File: src/rtl/mole_pkg.sv
// Shared constants for the PS/2 mole-game keyboard front end: scan codes,
// the datapath's 3-bit hit encoding, and the PS/2 frame receiver state enum.
package mole_pkg;

  localparam logic [7:0] KEY_1     = 8'h16;
  localparam logic [7:0] KEY_2     = 8'h1E;
  localparam logic [7:0] KEY_3     = 8'h26;
  localparam logic [7:0] KEY_4     = 8'h25;
  localparam logic [7:0] KEY_5     = 8'h2E;
  localparam logic [7:0] KEY_ENTER = 8'h5A;
  localparam logic [7:0] SC_BREAK  = 8'hF0;
  localparam logic [7:0] SC_EXT    = 8'hE0;

  localparam logic [2:0] HIT_NONE = 3'd0;
  localparam logic [2:0] HIT_M1   = 3'd1;
  localparam logic [2:0] HIT_M2   = 3'd2;
  localparam logic [2:0] HIT_M3   = 3'd3;
  localparam logic [2:0] HIT_M4   = 3'd4;
  localparam logic [2:0] HIT_M5   = 3'd5;

  typedef enum logic [1:0] {
    ST_IDLE,
    ST_DATA,
    ST_PARITY,
    ST_STOP
  } rx_state_e;

  function automatic logic [2:0] key_to_hit(input logic [7:0] sc);
    case (sc)
      KEY_1:   key_to_hit = HIT_M1;
      KEY_2:   key_to_hit = HIT_M2;
      KEY_3:   key_to_hit = HIT_M3;
      KEY_4:   key_to_hit = HIT_M4;
      KEY_5:   key_to_hit = HIT_M5;
      default: key_to_hit = HIT_NONE;
    endcase
  endfunction

endpackage

File: src/rtl/ps2_frame_rx.sv
// PS/2 frame receiver: pin sync, falling-edge detect, 11-bit frame FSM, timeout.
// Optional odd-parity check when PS2_PARITY_CHECK_EN is defined.
module ps2_frame_rx
  import mole_pkg::*;
#(
  parameter int TIMEOUT_CYCLES = 10000
) (
  input  logic       clock,
  input  logic       reset,
  input  logic       ps2_clk,
  input  logic       ps2_dat,
  output logic       byte_valid_o,
  output logic [7:0] byte_o,
  output logic       err_o
);

  localparam int TW = $clog2(TIMEOUT_CYCLES + 1);
  localparam logic [TW-1:0] TMO_MAX = TW'(TIMEOUT_CYCLES - 1);

  logic [1:0]    clk_s_q, dat_s_q;
  logic          clk_prev_q;
  rx_state_e     state_q;
  logic [2:0]    bit_cnt_q;
  logic [7:0]    shift_q;
  logic          par_q;
  logic [TW-1:0] tmo_q;

  logic fall, dat, stop_edge, tmo_hit, par_bad;

  assign fall      = clk_prev_q & ~clk_s_q[1];
  assign dat       = dat_s_q[1];
  assign stop_edge = (state_q == ST_STOP) & fall;
  assign tmo_hit   = (state_q != ST_IDLE) & ~fall & (tmo_q == TMO_MAX);

`ifdef PS2_PARITY_CHECK_EN
  assign par_bad = stop_edge & dat & ~(^{shift_q, par_q});
`else
  logic unused_par;
  assign unused_par = par_q;
  assign par_bad    = 1'b0;
`endif

  // Outputs are combinational in the stop-edge cycle so the top can register
  // its pulses exactly one cycle later.
  assign byte_valid_o = stop_edge & dat & ~par_bad;
  assign byte_o       = shift_q;
  assign err_o        = (stop_edge & ~dat) | par_bad | tmo_hit;

  always_ff @(posedge clock or posedge reset) begin
    if (reset) begin
      clk_s_q    <= 2'b11;
      dat_s_q    <= 2'b11;
      clk_prev_q <= 1'b1;
      state_q    <= ST_IDLE;
      bit_cnt_q  <= 3'd0;
      shift_q    <= 8'h00;
      par_q      <= 1'b0;
      tmo_q      <= '0;
    end else begin
      clk_s_q    <= {clk_s_q[0], ps2_clk};
      dat_s_q    <= {dat_s_q[0], ps2_dat};
      clk_prev_q <= clk_s_q[1];
      if (state_q == ST_IDLE) begin
        tmo_q <= '0;
        if (fall && !dat) begin
          state_q   <= ST_DATA;
          bit_cnt_q <= 3'd0;
        end
      end else if (fall) begin
        tmo_q <= '0;
        case (state_q)
          ST_DATA: begin
            shift_q   <= {dat, shift_q[7:1]};
            bit_cnt_q <= bit_cnt_q + 3'd1;
            if (bit_cnt_q == 3'd7) state_q <= ST_PARITY;
          end
          ST_PARITY: begin
            par_q   <= dat;
            state_q <= ST_STOP;
          end
          default: state_q <= ST_IDLE;
        endcase
      end else if (tmo_q == TMO_MAX) begin
        tmo_q   <= '0;
        state_q <= ST_IDLE;
      end else begin
        tmo_q <= tmo_q + TW'(1);
      end
    end
  end

endmodule

File: src/rtl/ps2_mole_input.sv
// PS/2 keyboard front end for the mole game: make/break decode, one hit pulse
// per press, Enter start pulse. Build option: PS2_PARITY_CHECK_EN (parity check).
module ps2_mole_input
  import mole_pkg::*;
#(
  parameter int TIMEOUT_CYCLES = 10000
) (
  input  logic       clock,
  input  logic       reset,
  input  logic       ps2_clk,
  input  logic       ps2_dat,
  output logic [2:0] hit_code,
  output logic       start_key,
  output logic       frame_err
);

  logic       rx_valid, rx_err;
  logic [7:0] rx_byte;

  ps2_frame_rx #(.TIMEOUT_CYCLES(TIMEOUT_CYCLES)) u_rx (
    .clock        (clock),
    .reset        (reset),
    .ps2_clk      (ps2_clk),
    .ps2_dat      (ps2_dat),
    .byte_valid_o (rx_valid),
    .byte_o       (rx_byte),
    .err_o        (rx_err)
  );

  logic       brk_q, brk_d, ext_q, ext_d;
  logic [7:0] held_q, held_d;
  logic [2:0] hit_q, hit_d;
  logic       start_q, start_d, err_q, err_d;
  logic [2:0] code;

  assign code = key_to_hit(rx_byte);

  always_comb begin
    brk_d   = brk_q;
    ext_d   = ext_q;
    held_d  = held_q;
    hit_d   = HIT_NONE;
    start_d = 1'b0;
    err_d   = rx_err;
    if (rx_valid) begin
      if (rx_byte == SC_BREAK) begin
        brk_d = 1'b1;
      end else if (rx_byte == SC_EXT) begin
        ext_d = 1'b1;
      end else if (ext_q) begin
        // Extended keys (arrows, keypad Enter...) are not game inputs.
        ext_d = 1'b0;
        brk_d = 1'b0;
      end else if (brk_q) begin
        if (rx_byte == held_q) held_d = 8'h00;
        brk_d = 1'b0;
      end else begin
        // Typematic repeats of the held mole key must not score again.
        if (code != HIT_NONE && rx_byte != held_q) begin
          hit_d  = code;
          held_d = rx_byte;
        end
        if (rx_byte == KEY_ENTER) start_d = 1'b1;
      end
    end
  end

  always_ff @(posedge clock or posedge reset) begin
    if (reset) begin
      brk_q   <= 1'b0;
      ext_q   <= 1'b0;
      held_q  <= 8'h00;
      hit_q   <= HIT_NONE;
      start_q <= 1'b0;
      err_q   <= 1'b0;
    end else begin
      brk_q   <= brk_d;
      ext_q   <= ext_d;
      held_q  <= held_d;
      hit_q   <= hit_d;
      start_q <= start_d;
      err_q   <= err_d;
    end
  end

  assign hit_code  = hit_q;
  assign start_key = start_q;
  assign frame_err = err_q;

endmodule

File: config.mk
export PLATFORM = ihp-sg13g2
export DESIGN_NAME = ps2_mole_input
export DESIGN_NICKNAME = d
export VERILOG_FILES = /design/src/rtl/mole_pkg.sv /design/src/rtl/ps2_frame_rx.sv /design/src/rtl/ps2_mole_input.sv
export SDC_FILE = /design/constraint.sdc
export NUM_CORES = 1
export LEC_CHECK = 0
export ABC_AREA = 1
export BUFFER_PORTS_ARGS = -buffer_cell sg13g2_buf_4
export CAP_MARGIN = 20
export CORE_MARGIN = 20
export CORE_UTILIZATION = 50
export CTS_CLUSTER_DIAMETER = 120
export DETAILED_ROUTE_END_ITERATION = 6
export MAX_ROUTING_LAYER = Metal4
export PLACE_DENSITY = 0.72
export REMOVE_ABC_BUFFERS = 1
export SYNTH_ARGS = -nofsm -noshare
export SYNTH_HDL_FRONTEND = slang
export SYNTH_HIERARCHICAL = 1
export SYNTH_SLANG_ARGS = --single-unit
File: constraint.sdc
create_clock -name clock -period 1.59 [get_ports clock]
set_clock_uncertainty 0.05 [all_clocks]
set_input_delay 0.0795 -clock clock [delete_from_list [all_inputs] [get_ports clock]]
set_output_delay 0.0795 -clock clock [all_outputs]
set_load 0.005 [all_outputs]
## Yosys cells after proc, flatten, opt, wreduce, memory -nomap -nowiden

Index checks and enable logic that the tools add are counted.
Widths: inputs -> output; s select.

- Input bits: 4
- Latch bits: 0
- Logic and storage cells: 96
- Register bits: 47
- Bits in writable memories: 0
- Memories: 0
- Memory bits (read-only): 0

- Reductions and logical operators: 16
- Bitwise operators: 14
- Add/subtract/negate cells: 2
- Mux-type cells: 32
- Shifts and indexed selects: 0
- Eq/ne operators: 19
- Div/mod/pow operators: 0
- Order comparisons: 0
- Multiply operators: 0

Operator list:

| kind | count |
|---|---|
| $mux 14 | 3 |
| $mux 3 | 10 |
| $eq 8x6->1 const B | 3 |
| $mux 8 | 3 |
| $eq 8x5->1 const B | 2 |
| $eq 8x8->1 const B | 2 |
| $pmux 3 s5 | 1 |
| $add 14x1->14 const B | 1 |
| $eq 14x14->1 const B | 1 |
| $mux 2 | 5 |
| $mux 1 | 9 |
| $reduce_and 3->1 | 3 |
| $eq 8x7->1 const B | 1 |
| $eq 8x8->1 | 1 |
| $ne 8x8->1 | 1 |
| $reduce_bool 2->1 | 4 |
| $not 1->1 | 7 |
| $and 1x1->1 | 6 |
| $reduce_and 6->1 | 1 |
| $reduce_bool 3->1 | 2 |
| $eq 2x2->1 const B | 2 |
| $ne 2x2->1 const B | 2 |
| $ne 4x4->1 const B | 1 |
| $pmux 2 s2 | 1 |
| 9 further kinds | 11 |

## Logic depth before layout (Yosys ltp)

Gate-level depths: netlist of run 1.

- Depth in word-level cells: 10
- Depth in mapped cells: 11
- Depth with buffers taken out: 11

## Hierarchy

Netlist of run 1, hierarchy kept.

By module, submodules not included:

| module | times used | seq. area each (sq um) | area an instance (sq um) | cells an instance |
|---|---|---|---|---|
| ps2_frame_rx | 1 | 1,567.6 | 2,503.8 | 144 |
| ps2_mole_input | 1 | 734.8 | 1,596.7 | 112 |

## Worst setup path before layout of run 1

OpenSTA, ideal clock, no wires.

- Path kind: register to register
- Start point: reg u_rx.clk_s_q[1]
- End point: reg held_q[2]
- Required time: 1.421 ns
- Library setup time: 0.119 ns
- Arrival: 1.116 ns
- Path slack: 0.304 ns
- Clock period less this slack: 1.286 ns
- Stages on the path, launching flop included: 11
- Cell sequence: dfrbpq_1 -> nor2b_1 -> nand2_1 -> nor3_1 -> nand2_1 -> inv_1 -> nand3_1 -> a21oi_2 -> nand2_2 -> nand2_1 -> nand2_1

- Longest elaborated chain between the ends: 5

RTL lines:

| what | RTL line | text |
|---|---|---|
| start: declaration | ps2_frame_rx.sv:20 | `logic [1:0] clk_s_q, dat_s_q;` |
| start signal: assignment | ps2_frame_rx.sv:60 | `clk_s_q <= {clk_s_q[0], ps2_clk};` |
| $not 1->1 | ps2_frame_rx.sv:30 | `assign fall = clk_prev_q & ~clk_s_q[1];` |
| $and 1x1->1 | ps2_frame_rx.sv:30 |  |
| $and 1x1->1 | ps2_frame_rx.sv:32 | `assign stop_edge = (state_q == ST_STOP) & fall;` |
| $and 1x1->1 | ps2_frame_rx.sv:45 | `assign byte_valid_o = stop_edge & dat & ~par_bad;` |
| via rx_valid | ps2_mole_input.sv:17 | `logic rx_valid, rx_err;` |
| $reduce_and 6->1 (no line) | n/a |  |
| end signal: assignment | ps2_mole_input.sv:79 | `held_q <= held_d;` |
| end: declaration | ps2_mole_input.sv:31 | `logic [7:0] held_q, held_d;` |

The timed path passes the listed nets, and every way through them passes these cells.
A chain may end at the register's enable or synchronous reset.

## Worst setup path in the final report of run 1

- Start point: reg u_rx.clk_s_q[1]
- End point: reg held_q[1]

Same word-level chain as after synthesis.

==> results of run 1 <==
-- worst register-to-register path: cells and delay by family (launching register included) --
family | cells | stage delay (ns)
DFF | 1 | 0.18
buffers and inverters | 1 | 0.07
and+or+nand+nor | 8 | 0.91
AOI/OAI and AO/OA | 1 | 0.13
-- sequential cells by signal, summed over array words and instances, names as in the netlist --
register / cells
u_rx/byte_o: 8
start_key: 1
u_rx/tmo_q: 14
u_rx/state_q: 2
ext_q: 1
hit_code: 3
brk_q: 1
u_rx/dat_s_q: 2
held_q: 8
frame_err: 1
u_rx/bit_cnt_q: 3
u_rx/clk_s_q: 2
u_rx/clk_prev_q: 1
-- cells in the final DEF, fill, tap and decap left out --
master	synthesis	routed
a21oi_1	15	15
a21oi_2	1	1
a22oi_1	2	2
and2_1	4	4
buf_1	1	10
buf_2	0	2
buf_4	0	17
dfrbpq_1	47	47
dlygate4sd3_1	0	2
inv_1	31	32
inv_2	2	2
inv_4	1	1
mux2_1	4	4
nand2_1	45	45
nand2_2	5	5
nand2b_1	3	3
nand2b_2	1	1
nand3_1	14	14
nand3b_1	1	1
nand4_1	5	5
nor2_1	36	36
nor2_2	3	3
nor2b_1	3	3
nor2b_2	1	1
nor3_1	11	10
nor3_2	3	4
nor4_1	3	3
nor4_2	1	1
o21ai_1	5	5
xnor2_1	8	8
-- layer usage --
layer | routed length [um] | global-route usage, % | part of all wire [%]
Metal3 | 2500 | 7.73 | 45
Metal4 | 52 | 0.0551 | 0.93
Metal5 | 0 | - | 0
Metal2 | 3060 | 12.8 | 54
-- cells by family after synthesis --
logic type	share of synthesized area [%]
and+or+nand+nor	29.0
DFF	56.2
muxes	1.77
AOI/OAI and AO/OA	5.31
xor gates and xnor gates	2.83
buffers and inverters	4.91
-- power by group --
group	internal [W]	switching (W)	total (W)
Sequential	0.00187	0.000172	0.00204
Clock	0.000210	0.000248	0.000458
Combinational	0.000196	0.000269	0.000465
Total	0.00227	0.000689	0.00296
-- cell type report --
class	count	area, um^2	area share, %
Timing Repair Buffer	22	240	5.35
Clock buffer	9	131	2.92
Clock inverter	1	5.44	0.122
Inverter	34	194	4.34
Multi-Input combinational cell	174	1600	35.8
Sequential cell	47	2300	51.4
-- through the flow --
step	power, W	utilization [%]	instances
final	0.00296	57.1	287
after detailed placement	0.00252	54.5	272
after global placement	0.00251	54.5	272
after floorplan	0.00238	-	255
after global routing	0.00311	57.1	287
after CTS	0.00298	56.7	284
-- final timing paths --
path | end | slack [ns] | cells past startpoint
setup / recovery | held_q[1] | 0.14 | 10
hold / removal | u_rx/tmo_q[11] | 0.08 | 2
setup reg to reg | held_q[1] | 0.14 | 10
hold reg to reg | u_rx/dat_s_q[1] | 0.15 | 0
max in group asynchronous | u_rx/byte_o[3] | 0.95 | 4
min in group clock | u_rx/dat_s_q[1] | 0.15 | 0
-- cells in the mapped netlist (2+ instances only) --
cell,n,share of area (%)
dfrbpq_1,47,56
nor2_1,36,6.4
nor3_1,11,2.4
mux2_1,4,1.8
nand2_2,5,1.3
o21ai_1,5,1.1
nand2b_1,3,0.66
nand4_1,5,1.3
nor2b_1,3,0.66
a22oi_1,2,0.53
a21oi_1,15,3.3
nor4_1,3,0.80
nor3_2,3,1.2
nor2_2,3,0.80
inv_1,31,4.1
xnor2_1,8,2.8
nand3_1,14,3.1
inv_2,2,0.35
and2_1,4,0.88
nand2_1,45,8.0
-- repair_timing --
action | CTS | global route
hold buffers | 2 | 0
gates resized for setup | 0 | 1
setup buffers | 0 | 3
endpoints found under the setup margin | 0 | 9
endpoints found under the hold margin | 2 | 0
==> flow_summary.json, run 1 <==
{
  "fin_ws_ns": 0.143,
  "nFillCells": 422,
  "grt_usage_pct": 6.95,
  "cp-end-kind": "flip-flop",
  "row_count": 23,
  "yosys_warnings": 4,
  "status": "finished, final reports clean",
  "cp.buffers_inverters": 1,
  "via_per_inst": 5.73,
  "place_area_um2": 4280,
  "fp.dieH_um": 131,
  "synth_cell_type_count": 27,
  "grt_pass1_vias": 1748,
  "post-route-min-period_ns": 1.45,
  "nets": 292,
  "antenna_found_initial": 0,
  "die_w_um": 131,
  "final_cell_area_um2": 4480,
  "synth-seq-cells": 47,
  "drt_wl_total_mm": 5.62,
  "die_area_um2": 17000,
  "start_util_pct": 52.3,
  "max_stage_delay_ns": 0.18,
  "cts_tree": "done",
  "ys_seq_area_share_pct": 56.2,
  "whs_ns": 0.0771,
  "power.leakage_nw": 231,
  "crit_fanout": 8,
  "ant_nets": 0,
  "hpwl_mm": 4.17,
  "timing.rr.start": "u_rx/clk_s_q[1]",
  "fmax_mhz": 691,
  "cap_violations": 0,
  "synth_flop_cell": "dfrbpq_1",
  "path_class": "reg2reg",
  "start_kind": "flip-flop",
  "vias": 1644,
  "cts_max_path_buffers": 2,
  "crit_top_cell": "nand2_1",
  "drt_first_iter_violations": 33,
  "grt_first_pass_wirelength_mm": 9.66,
  "port_buffers": 8,
  "grt_max_degree": 9,
  "cp_data_arrival_time_ns": 1.51,
  "fin_crit_sh_pct": 91.0,
  "worstMarginPinSlew_ns": 0.250,
  "hold_viol": 0,
  "clk_pin_slew_worst_paths_ns": 0.05,
  "place_congestion": 0.591,
  "ir_drop_uv": 5280,
  "firstDrtPassIters": 4,
  "ctsRootBufferMaster": "buf_4",
  "n_antenna_cell": 0,
  "wl_per_cell_um": 19.6,
  "ios": 9,
  "drv_slew": 0,
  "critical_path_required_ns": 1.65,
  "netlist_instances": 256,
  "maxSlewHeadroom_pct": 90.0,
  "syn_to_final_growth_pct": 9.16,
  "crit_start": "u_rx/clk_s_q[1]",
  "cts_made_buffers": 9,
  "grt_overflow": 0,
  "rsz0062_at_grt": "false",
  "drv_fanout": 0,
  "place_ws_ns": 0.0948,
  "clock-sinks": 47,
  "mappedNetlistArea_um2": 4100,
  "crit_slowest_cell": "dfrbpq_1",
  "htree_levels": 3,
  "clock_latency_ns": 0.23,
  "syn-mean-instance-area_um2": 16.0,
  "core_area_um2": 7850,
  "drive_gt1_share_pct": 13.2,
  "cpLargestDelayFamily": "simple AND/OR/NAND/NOR gates",
  "tapCellCount": 0,
  "drc": 0,
  "finalSetupTns_ns": 0,
  "hp-class": "in2async",
  "p_per_area_nw_per_um2": 662,
  "setup_viol": 0,
  "path_cells": "nor2b_1, nand2_1, nor3_2, nand2_1, inv_1, nand3_1, a21oi_2, nand2_2, nand2_1, nand2_1"
}
Power figures use the tool's default switching activity.
==> run 2: changes to the inputs <==
--- a/config.mk
+++ b/config.mk
@@ -17,5 +17,4 @@
 export REMOVE_ABC_BUFFERS = 1
 export SYNTH_ARGS = -nofsm -noshare
 export SYNTH_HDL_FRONTEND = slang
-export SYNTH_HIERARCHICAL = 1
 export SYNTH_SLANG_ARGS = --single-unit
==> run 2 against run 1 <==
First-iteration DRC count increased by 58%. Synthesized area down 3.3%. Critical endpoint is now held_q[4]. Highest routed layer unchanged. Sequential share of layout area rose by 1.5 points. Synthesized cell count fell by 5.9%. Maximum frequency increased by 2.5%. Sequential power down 4%. Largest cell class unchanged. Sequential cell count did not move. Clock power is 2% lower. Non-clock buffer count rose by 4. Register-to-register slack gained 0.04 ns. Count of clock-buffer cells in the layout did not move. Worst setup slack better by 0.035 ns.
==> flow_summary.json, run 2 <==
{
  "clock-sinks": 47,
  "mappedNetlistArea_um2": 3960,
  "synth_comb_area_leader": "simple AND/OR/NAND/NOR gates",
  "via_per_inst": 5.93,
  "antenna_found_initial": 0,
  "start_util_pct": 53.7,
  "synth.top_cells.by_area": "dfrbpq_1, nor2_1, nand2_1",
  "hpwl_mm": 4.10,
  "yosys_warnings": 1,
  "place_area_um2": 4170,
  "syn-mean-instance-area_um2": 16.5,
  "layout_common_cells": "dfrbpq_1, nor2_1, inv_1, nand2_1, buf_4",
  "synth_common_cells": "dfrbpq_1, nor2_1, nand2_1",
  "place_congestion": 0.565,
  "ant_nets": 0,
  "worstMarginPinSlew_ns": 0.245,
  "fmax_mhz": 708,
  "vias": 1630,
  "path_class": "reg2reg",
  "status": "finished, final reports clean",
  "cp_data_arrival_time_ns": 1.48,
  "die_w_um": 129,
  "cap_violations": 0,
  "dr_wl_metal4_um": 89,
  "netlist_instances": 241,
  "row_count": 22,
  "cts_tree": "done",
  "synth_top_cell_area_share_pct": 58.1,
  "maxSlewHeadroom_pct": 90.2,
  "grt_first_pass_wirelength_mm": 9.51,
  "drv_fanout": 0,
  "synth_compound_area_share_pct": 5.99,
  "cp.buffers_inverters": 2,
  "fp.dieH_um": 129,
  "ctsRootBufferMaster": "buf_4",
  "yosys-mux-area-fraction_pct": 0,
  "crit_fanout": 6,
  "final_common_cell": "dfrbpq_1",
  "drc": 0,
  "critical_path_required_ns": 1.65,
  "drive_gt1_share_pct": 10.5,
  "hold_viol": 0,
  "nFillCells": 410,
  "yosysTopAreaCell": "dfrbpq_1",
  "synth_flop_cell": "dfrbpq_1",
  "ir_drop_uv": 7060,
  "drv_slew": 0,
  "clock_latency_ns": 0.23,
  "drt_wl_total_mm": 5.50,
  "hp-class": "in2async",
  "synth-seq-cells": 47,
  "yosysMostFrequentCell": "dfrbpq_1",
  "cp-end-kind": "flip-flop",
  "cts_made_buffers": 9,
  "wl_per_cell_um": 20.0,
  "start_kind": "flip-flop",
  "firstDrtPassIters": 4,
  "grt_pass1_vias": 1739,
  "power.leakage_nw": 206,
  "cpLargestDelayFamily": "simple AND/OR/NAND/NOR gates",
  "clk_pin_slew_worst_paths_ns": 0.05,
  "post-route-min-period_ns": 1.41,
  "power_w": 0.00284,
  "syn_to_final_growth_pct": 9.75,
  "cts_max_path_buffers": 2,
  "grt_max_degree": 9,
  "die_area_um2": 16700,
  "crit_slowest_cell": "dfrbpq_1",
  "metal2_length_mm": 2.86,
  "fin_crit_sh_pct": 88.8,
  "max_stage_delay_ns": 0.18,
  "largest_reg_flops": 14,
  "synth_cell_type_count": 24,
  "ys_seq_area_share_pct": 58.1,
  "drt_first_iter_violations": 52,
  "n_antenna_cell": 0,
  "synthSimpleGateAreaFrac_pct": 27.6,
  "path_cells": "nor2b_2, nand2_1, nor3_2, inv_1, nor2_1, nand3_1, a21oi_2, buf_1, nand3_1, nand2_1",
  "setup_viol": 0,
  "grt_overflow": 0,
  "p_per_area_nw_per_um2": 653,
  "core_area_um2": 7380,
  "largest_register": "u_rx.tmo_q",
  "final_cell_area_um2": 4350,
  "port_buffers": 8,
  "tapCellCount": 0,
  "htree_levels": 3,
  "ios": 9,
  "synth-xor-area-share_pct": 3.30,
  "grt_usage_pct": 7.09,
  "dr_wl_metal3_mm": 2.56,
  "nets": 280
}
## run 2: changes by cell type after synthesis, sizes merged, moves of 2 or more
cell	change
nand2b	-3
inv	-2
nand2	-14
xnor2	-5
a21oi	-5
nor2	-5
xor2	+6
o21ai	+6
mux2	-4
nor3	+4
nor4	+4
## run 2: path summary, 6_finish.rpt
check                           cells past startpoint       startpoint  slack [ns]         endpoint
worst max-delay path                               10  u_rx.clk_s_q[1]        0.18        held_q[4]
worst min-delay path                                2            reset        0.13  u_rx.clk_prev_q
worst max register to register                     10  u_rx.clk_s_q[1]        0.18        held_q[4]
worst min register to register                      0  u_rx.clk_s_q[0]        0.15  u_rx.clk_s_q[1]
max in group asynchronous                           4            reset        0.86   u_rx.byte_o[0]
min in group clock                                  0  u_rx.clk_s_q[0]        0.15  u_rx.clk_s_q[1]
## run 2: what timing repair did
| item | in CTS | in global routing |
|---|---|---|
| setup endpoints to repair | 0 | 8 |
| endpoints found under the hold margin | 2 | 0 |
| setup buffers | 0 | 2 |
| gates resized for setup | 0 | 0 |
| hold buffers | 2 | 0 |
## run 2: power breakdown
part	internal [W]	switching, W	total, W
Clock	0.000210	0.000239	0.000449
Sequential	0.00184	0.000126	0.00196
Combinational	0.000156	0.000274	0.000430
Total	0.00220	0.000639	0.00284
## run 2: layout make-up
type | count | area, um^2 | area share, %
sequential | 47 | 2300 | 52.9
multi-input combinational | 160 | 1460 | 33.6
timing repair buffer | 26 | 265 | 6.09
inverter | 32 | 187 | 4.30
clock buffer | 9 | 131 | 3.00
clock inverter | 1 | 5.44 | 0.125
## run 2: through the flow
stage	setup TNS (ns)	instances	hold WS, ns	utilization, %	worst slack, ns
CTS	0	273	0.132	58.7	0.152
floorplan	0	239	0.0803	-	0.265
finish	0	275	0.131	58.9	0.178
global placement	0	261	0.134	56.4	0.187
global route	-0.00297	275	0.139	58.9	-0.00297
detailed placement	0	261	0.138	56.4	0.161
## run 2: metal layers
metal | vias up | track usage [%] | share of wire (%)
Metal5 | - | - | 0
Metal4 | 0 | 0.0287 | 1.6
Metal3 | 13 | 8.61 | 46
Metal2 | 721 | 12.2 | 52
Metal1 | 896 | - | -
## run 2: cells by family after synthesis
family | after synthesis
buffers and inverters | 34
AOI/OAI and AO/OA | 25
DFF | 47
xor gates and xnor gates | 9
and+or+nand+nor | 126
==> run 3: changes to the inputs <==
--- a/config.mk
+++ b/config.mk
@@ -5,7 +5,6 @@
 export SDC_FILE = /design/constraint.sdc
 export NUM_CORES = 1
 export LEC_CHECK = 0
-export ABC_AREA = 1
 export BUFFER_PORTS_ARGS = -buffer_cell sg13g2_buf_4
 export CAP_MARGIN = 20
 export CORE_MARGIN = 20
@@ -13,8 +12,9 @@
 export CTS_CLUSTER_DIAMETER = 120
 export DETAILED_ROUTE_END_ITERATION = 6
 export MAX_ROUTING_LAYER = Metal4
-export PLACE_DENSITY = 0.72
+export PLACE_DENSITY = 0.73
 export REMOVE_ABC_BUFFERS = 1
+export SKIP_CTS_REPAIR_TIMING = 1
 export SYNTH_ARGS = -nofsm -noshare
 export SYNTH_HDL_FRONTEND = slang
 export SYNTH_SLANG_ARGS = --single-unit
==> run 3 against run 2 <==
Count of clock-buffer cells in the layout did not move. Largest cell class unchanged. Utilization fell by 1.1 points. Highest routed layer unchanged. Sequential share of layout area rose by 1.6 points. Synthesized cell count fell by 12%.
==> flow_summary.json, run 3 <==
{
  "synth-xor-area-share_pct": 7.79,
  "drive_gt1_share_pct": 10.6,
  "ir_drop_uv": 4060,
  "synth.top_cells.by_area": "dfrbpq_1, xnor2_1, nor2_1",
  "firstDrtPassIters": 4,
  "cts_tree": "done",
  "post-route-min-period_ns": 1.36,
  "hp-class": "in2async",
  "cp-end-kind": "flip-flop",
  "finalSetupTns_ns": 0,
  "cp_data_arrival_time_ns": 1.42,
  "grt_first_pass_wirelength_mm": 8.09,
  "synth_compound_area_share_pct": 7.28,
  "grt-busiest-layer": "Metal2",
  "yosys_warnings": 1,
  "synth-seq-cells": 47,
  "synthSimpleGateAreaFrac_pct": 19.9,
  "reg2reg_depth": 6,
  "cts_max_path_buffers": 2,
  "drt_first_iter_violations": 72,
  "final_common_cell": "dfrbpq_1",
  "synth_cell_type_count": 31,
  "grt_use_metal3_pct": 7.90,
  "hold_viol": 0,
  "clk_pin_slew_worst_paths_ns": 0.04,
  "tapCellCount": 0,
  "ctsRootBufferMaster": "buf_4",
  "mappedNetlistArea_um2": 3910,
  "worstSetupEndpoint": "held_q[1]",
  "n_antenna_cell": 0,
  "cap_violations": 0,
  "drv_fanout": 0,
  "timing.rr.start": "u_rx.state_q[1]",
  "core_area_um2": 7300,
  "start_util_pct": 53.6,
  "wl_per_cell_um": 20.5,
  "drt_wl_total_mm": 4.83,
  "maxSlewHeadroom_pct": 86.9,
  "grt_max_degree": 9,
  "ant_nets": 0,
  "vias": 1431,
  "fp.dieH_um": 128,
  "antenna_found_initial": 0,
  "netlist_instances": 211,
  "power.leakage_nw": 210,
  "fin_crit_sh_pct": 85.6,
  "largest_register": "u_rx.tmo_q",
  "cts_made_buffers": 9,
  "die_w_um": 128,
  "port_buffers": 8,
  "metal4_usage_pct": 0,
  "rsz0062_at_grt": "false",
  "synth_comb_area_leader": "simple AND/OR/NAND/NOR gates",
  "clock-sinks": 47,
  "synth_common_cells": "dfrbpq_1, nor2_1, o21ai_1",
  "nets": 241,
  "layout_common_cells": "dfrbpq_1, nor2_1, o21ai_1",
  "critical_path_required_ns": 1.65,
  "row_count": 22,
  "grt_overflow": 0,
  "path_class": "reg2reg",
  "grt_pass1_vias": 1443,
  "drc": 0,
  "htree_levels": 3,
  "reg2reg_slack_ns": 0.23,
  "crit_fanout": 8,
  "fmax_mhz": 734,
  "die_area_um2": 16500,
  "crit_start": "u_rx.state_q[1]",
  "fin_util_pct": 57.8,
  "worstMarginPinSlew_ns": 0.328,
  "largest_reg_flops": 14,
  "hpwl_mm": 3.52,
  "yosys-mux-area-fraction_pct": 2.78,
  "p_per_area_nw_per_um2": 622,
  "synth_flop_cell": "dfrbpq_1",
  "status": "finished, final reports clean",
  "via_per_inst": 6.06,
  "yosysTopAreaCell": "dfrbpq_1",
  "ys_seq_area_share_pct": 58.9,
  "place_congestion": 0.575,
  "setup_viol": 0,
  "drv_slew": 0,
  "syn_to_final_growth_pct": 8.02,
  "r2r_end": "held_q[1]",
  "ios": 9,
  "yosysMostFrequentCell": "dfrbpq_1",
  "syn-mean-instance-area_um2": 18.5,
  "metal2_usage_pct": 10.2,
  "grt_usage_pct": 6.22,
  "clock_latency_ns": 0.23,
  "synth_top_cell_area_share_pct": 58.9,
  "start_kind": "flip-flop"
}
## run 3: cell types whose count changed after synthesis, sizes merged, moves of 9 or more
cell,before,now
nand2,36,19
inv,32,16
o21ai,11,20
nor3,18,5
xnor2,3,13
nor2,34,25
## run 3: cells by family (layout without fill, tap and decap cells)
group                  after synthesis  after routing
buffers and inverters               21             46
XOR/XNOR                            21             21
AND/OR/NAND/NOR                     86             86
flip-flops                          47             47
AO/OA/AOI/OAI                       30             30
multiplexers                         6              6
## run 3: layer usage
layer / routed length [um] / part of all wire (%)
Metal4: 63 / 1.3
Metal3: 2340 / 48
Metal2: 2430 / 50
Metal5: 0 / 0
## run 3: final cells by class
class | instances | area, um^2
Fill cell | 395 | 3080
Sequential cell | 47 | 2300
Multi-Input combinational cell | 143 | 1480
Timing Repair Buffer | 20 | 225
Clock buffer | 9 | 131
Inverter | 16 | 87.1
Clock inverter | 1 | 5.44
## run 3: worst min path at each step
stage               startpoint              end  slack, ns  depth (start not counted)
3_3_place_gp   u_rx.clk_s_q[0]  u_rx.clk_s_q[1]       0.13                          0
5_1_grt                  reset   u_rx.byte_o[0]        0.1                          2
4_1_cts                ps2_dat  u_rx.dat_s_q[0]      -0.09                          2
6_report                 reset   u_rx.byte_o[0]       0.10                          2
2_1_floorplan          ps2_clk  u_rx.clk_s_q[0]       0.08                          1
3_5_place_dp   u_rx.dat_s_q[0]  u_rx.dat_s_q[1]       0.13                          0
## run 3: metrics by stage
stage	power [W]	setup slack, ns	cell area, um^2	hold WS (ns)	std cells
floorplan	0.00211	0.382	3860	0.0803	206
global placement	0.00219	0.264	4060	0.134	224
detailed placement	0.00220	0.234	4060	0.134	224
CTS	0.00264	0.221	4190	-0.0919	234
global route	0.00274	0.114	4230	0.0991	236
finish	0.00263	0.229	4230	0.104	236
## run 3: power by group
group	internal, W	total [W]	switching [W]
combinational	0.000148	0.000307	0.000160
clock	0.000210	0.000443	0.000234
sequential	0.00176	0.00188	0.000112
## run 3: worst max-delay path, cell delays in order, from the launching register on
cell and delay, ns:
dfrbpq_1 0.26, nand2_1 0.12, nor4_2 0.16, nand4_1 0.22
or3_1 0.18, a21oi_2 0.17, o21ai_1 0.08
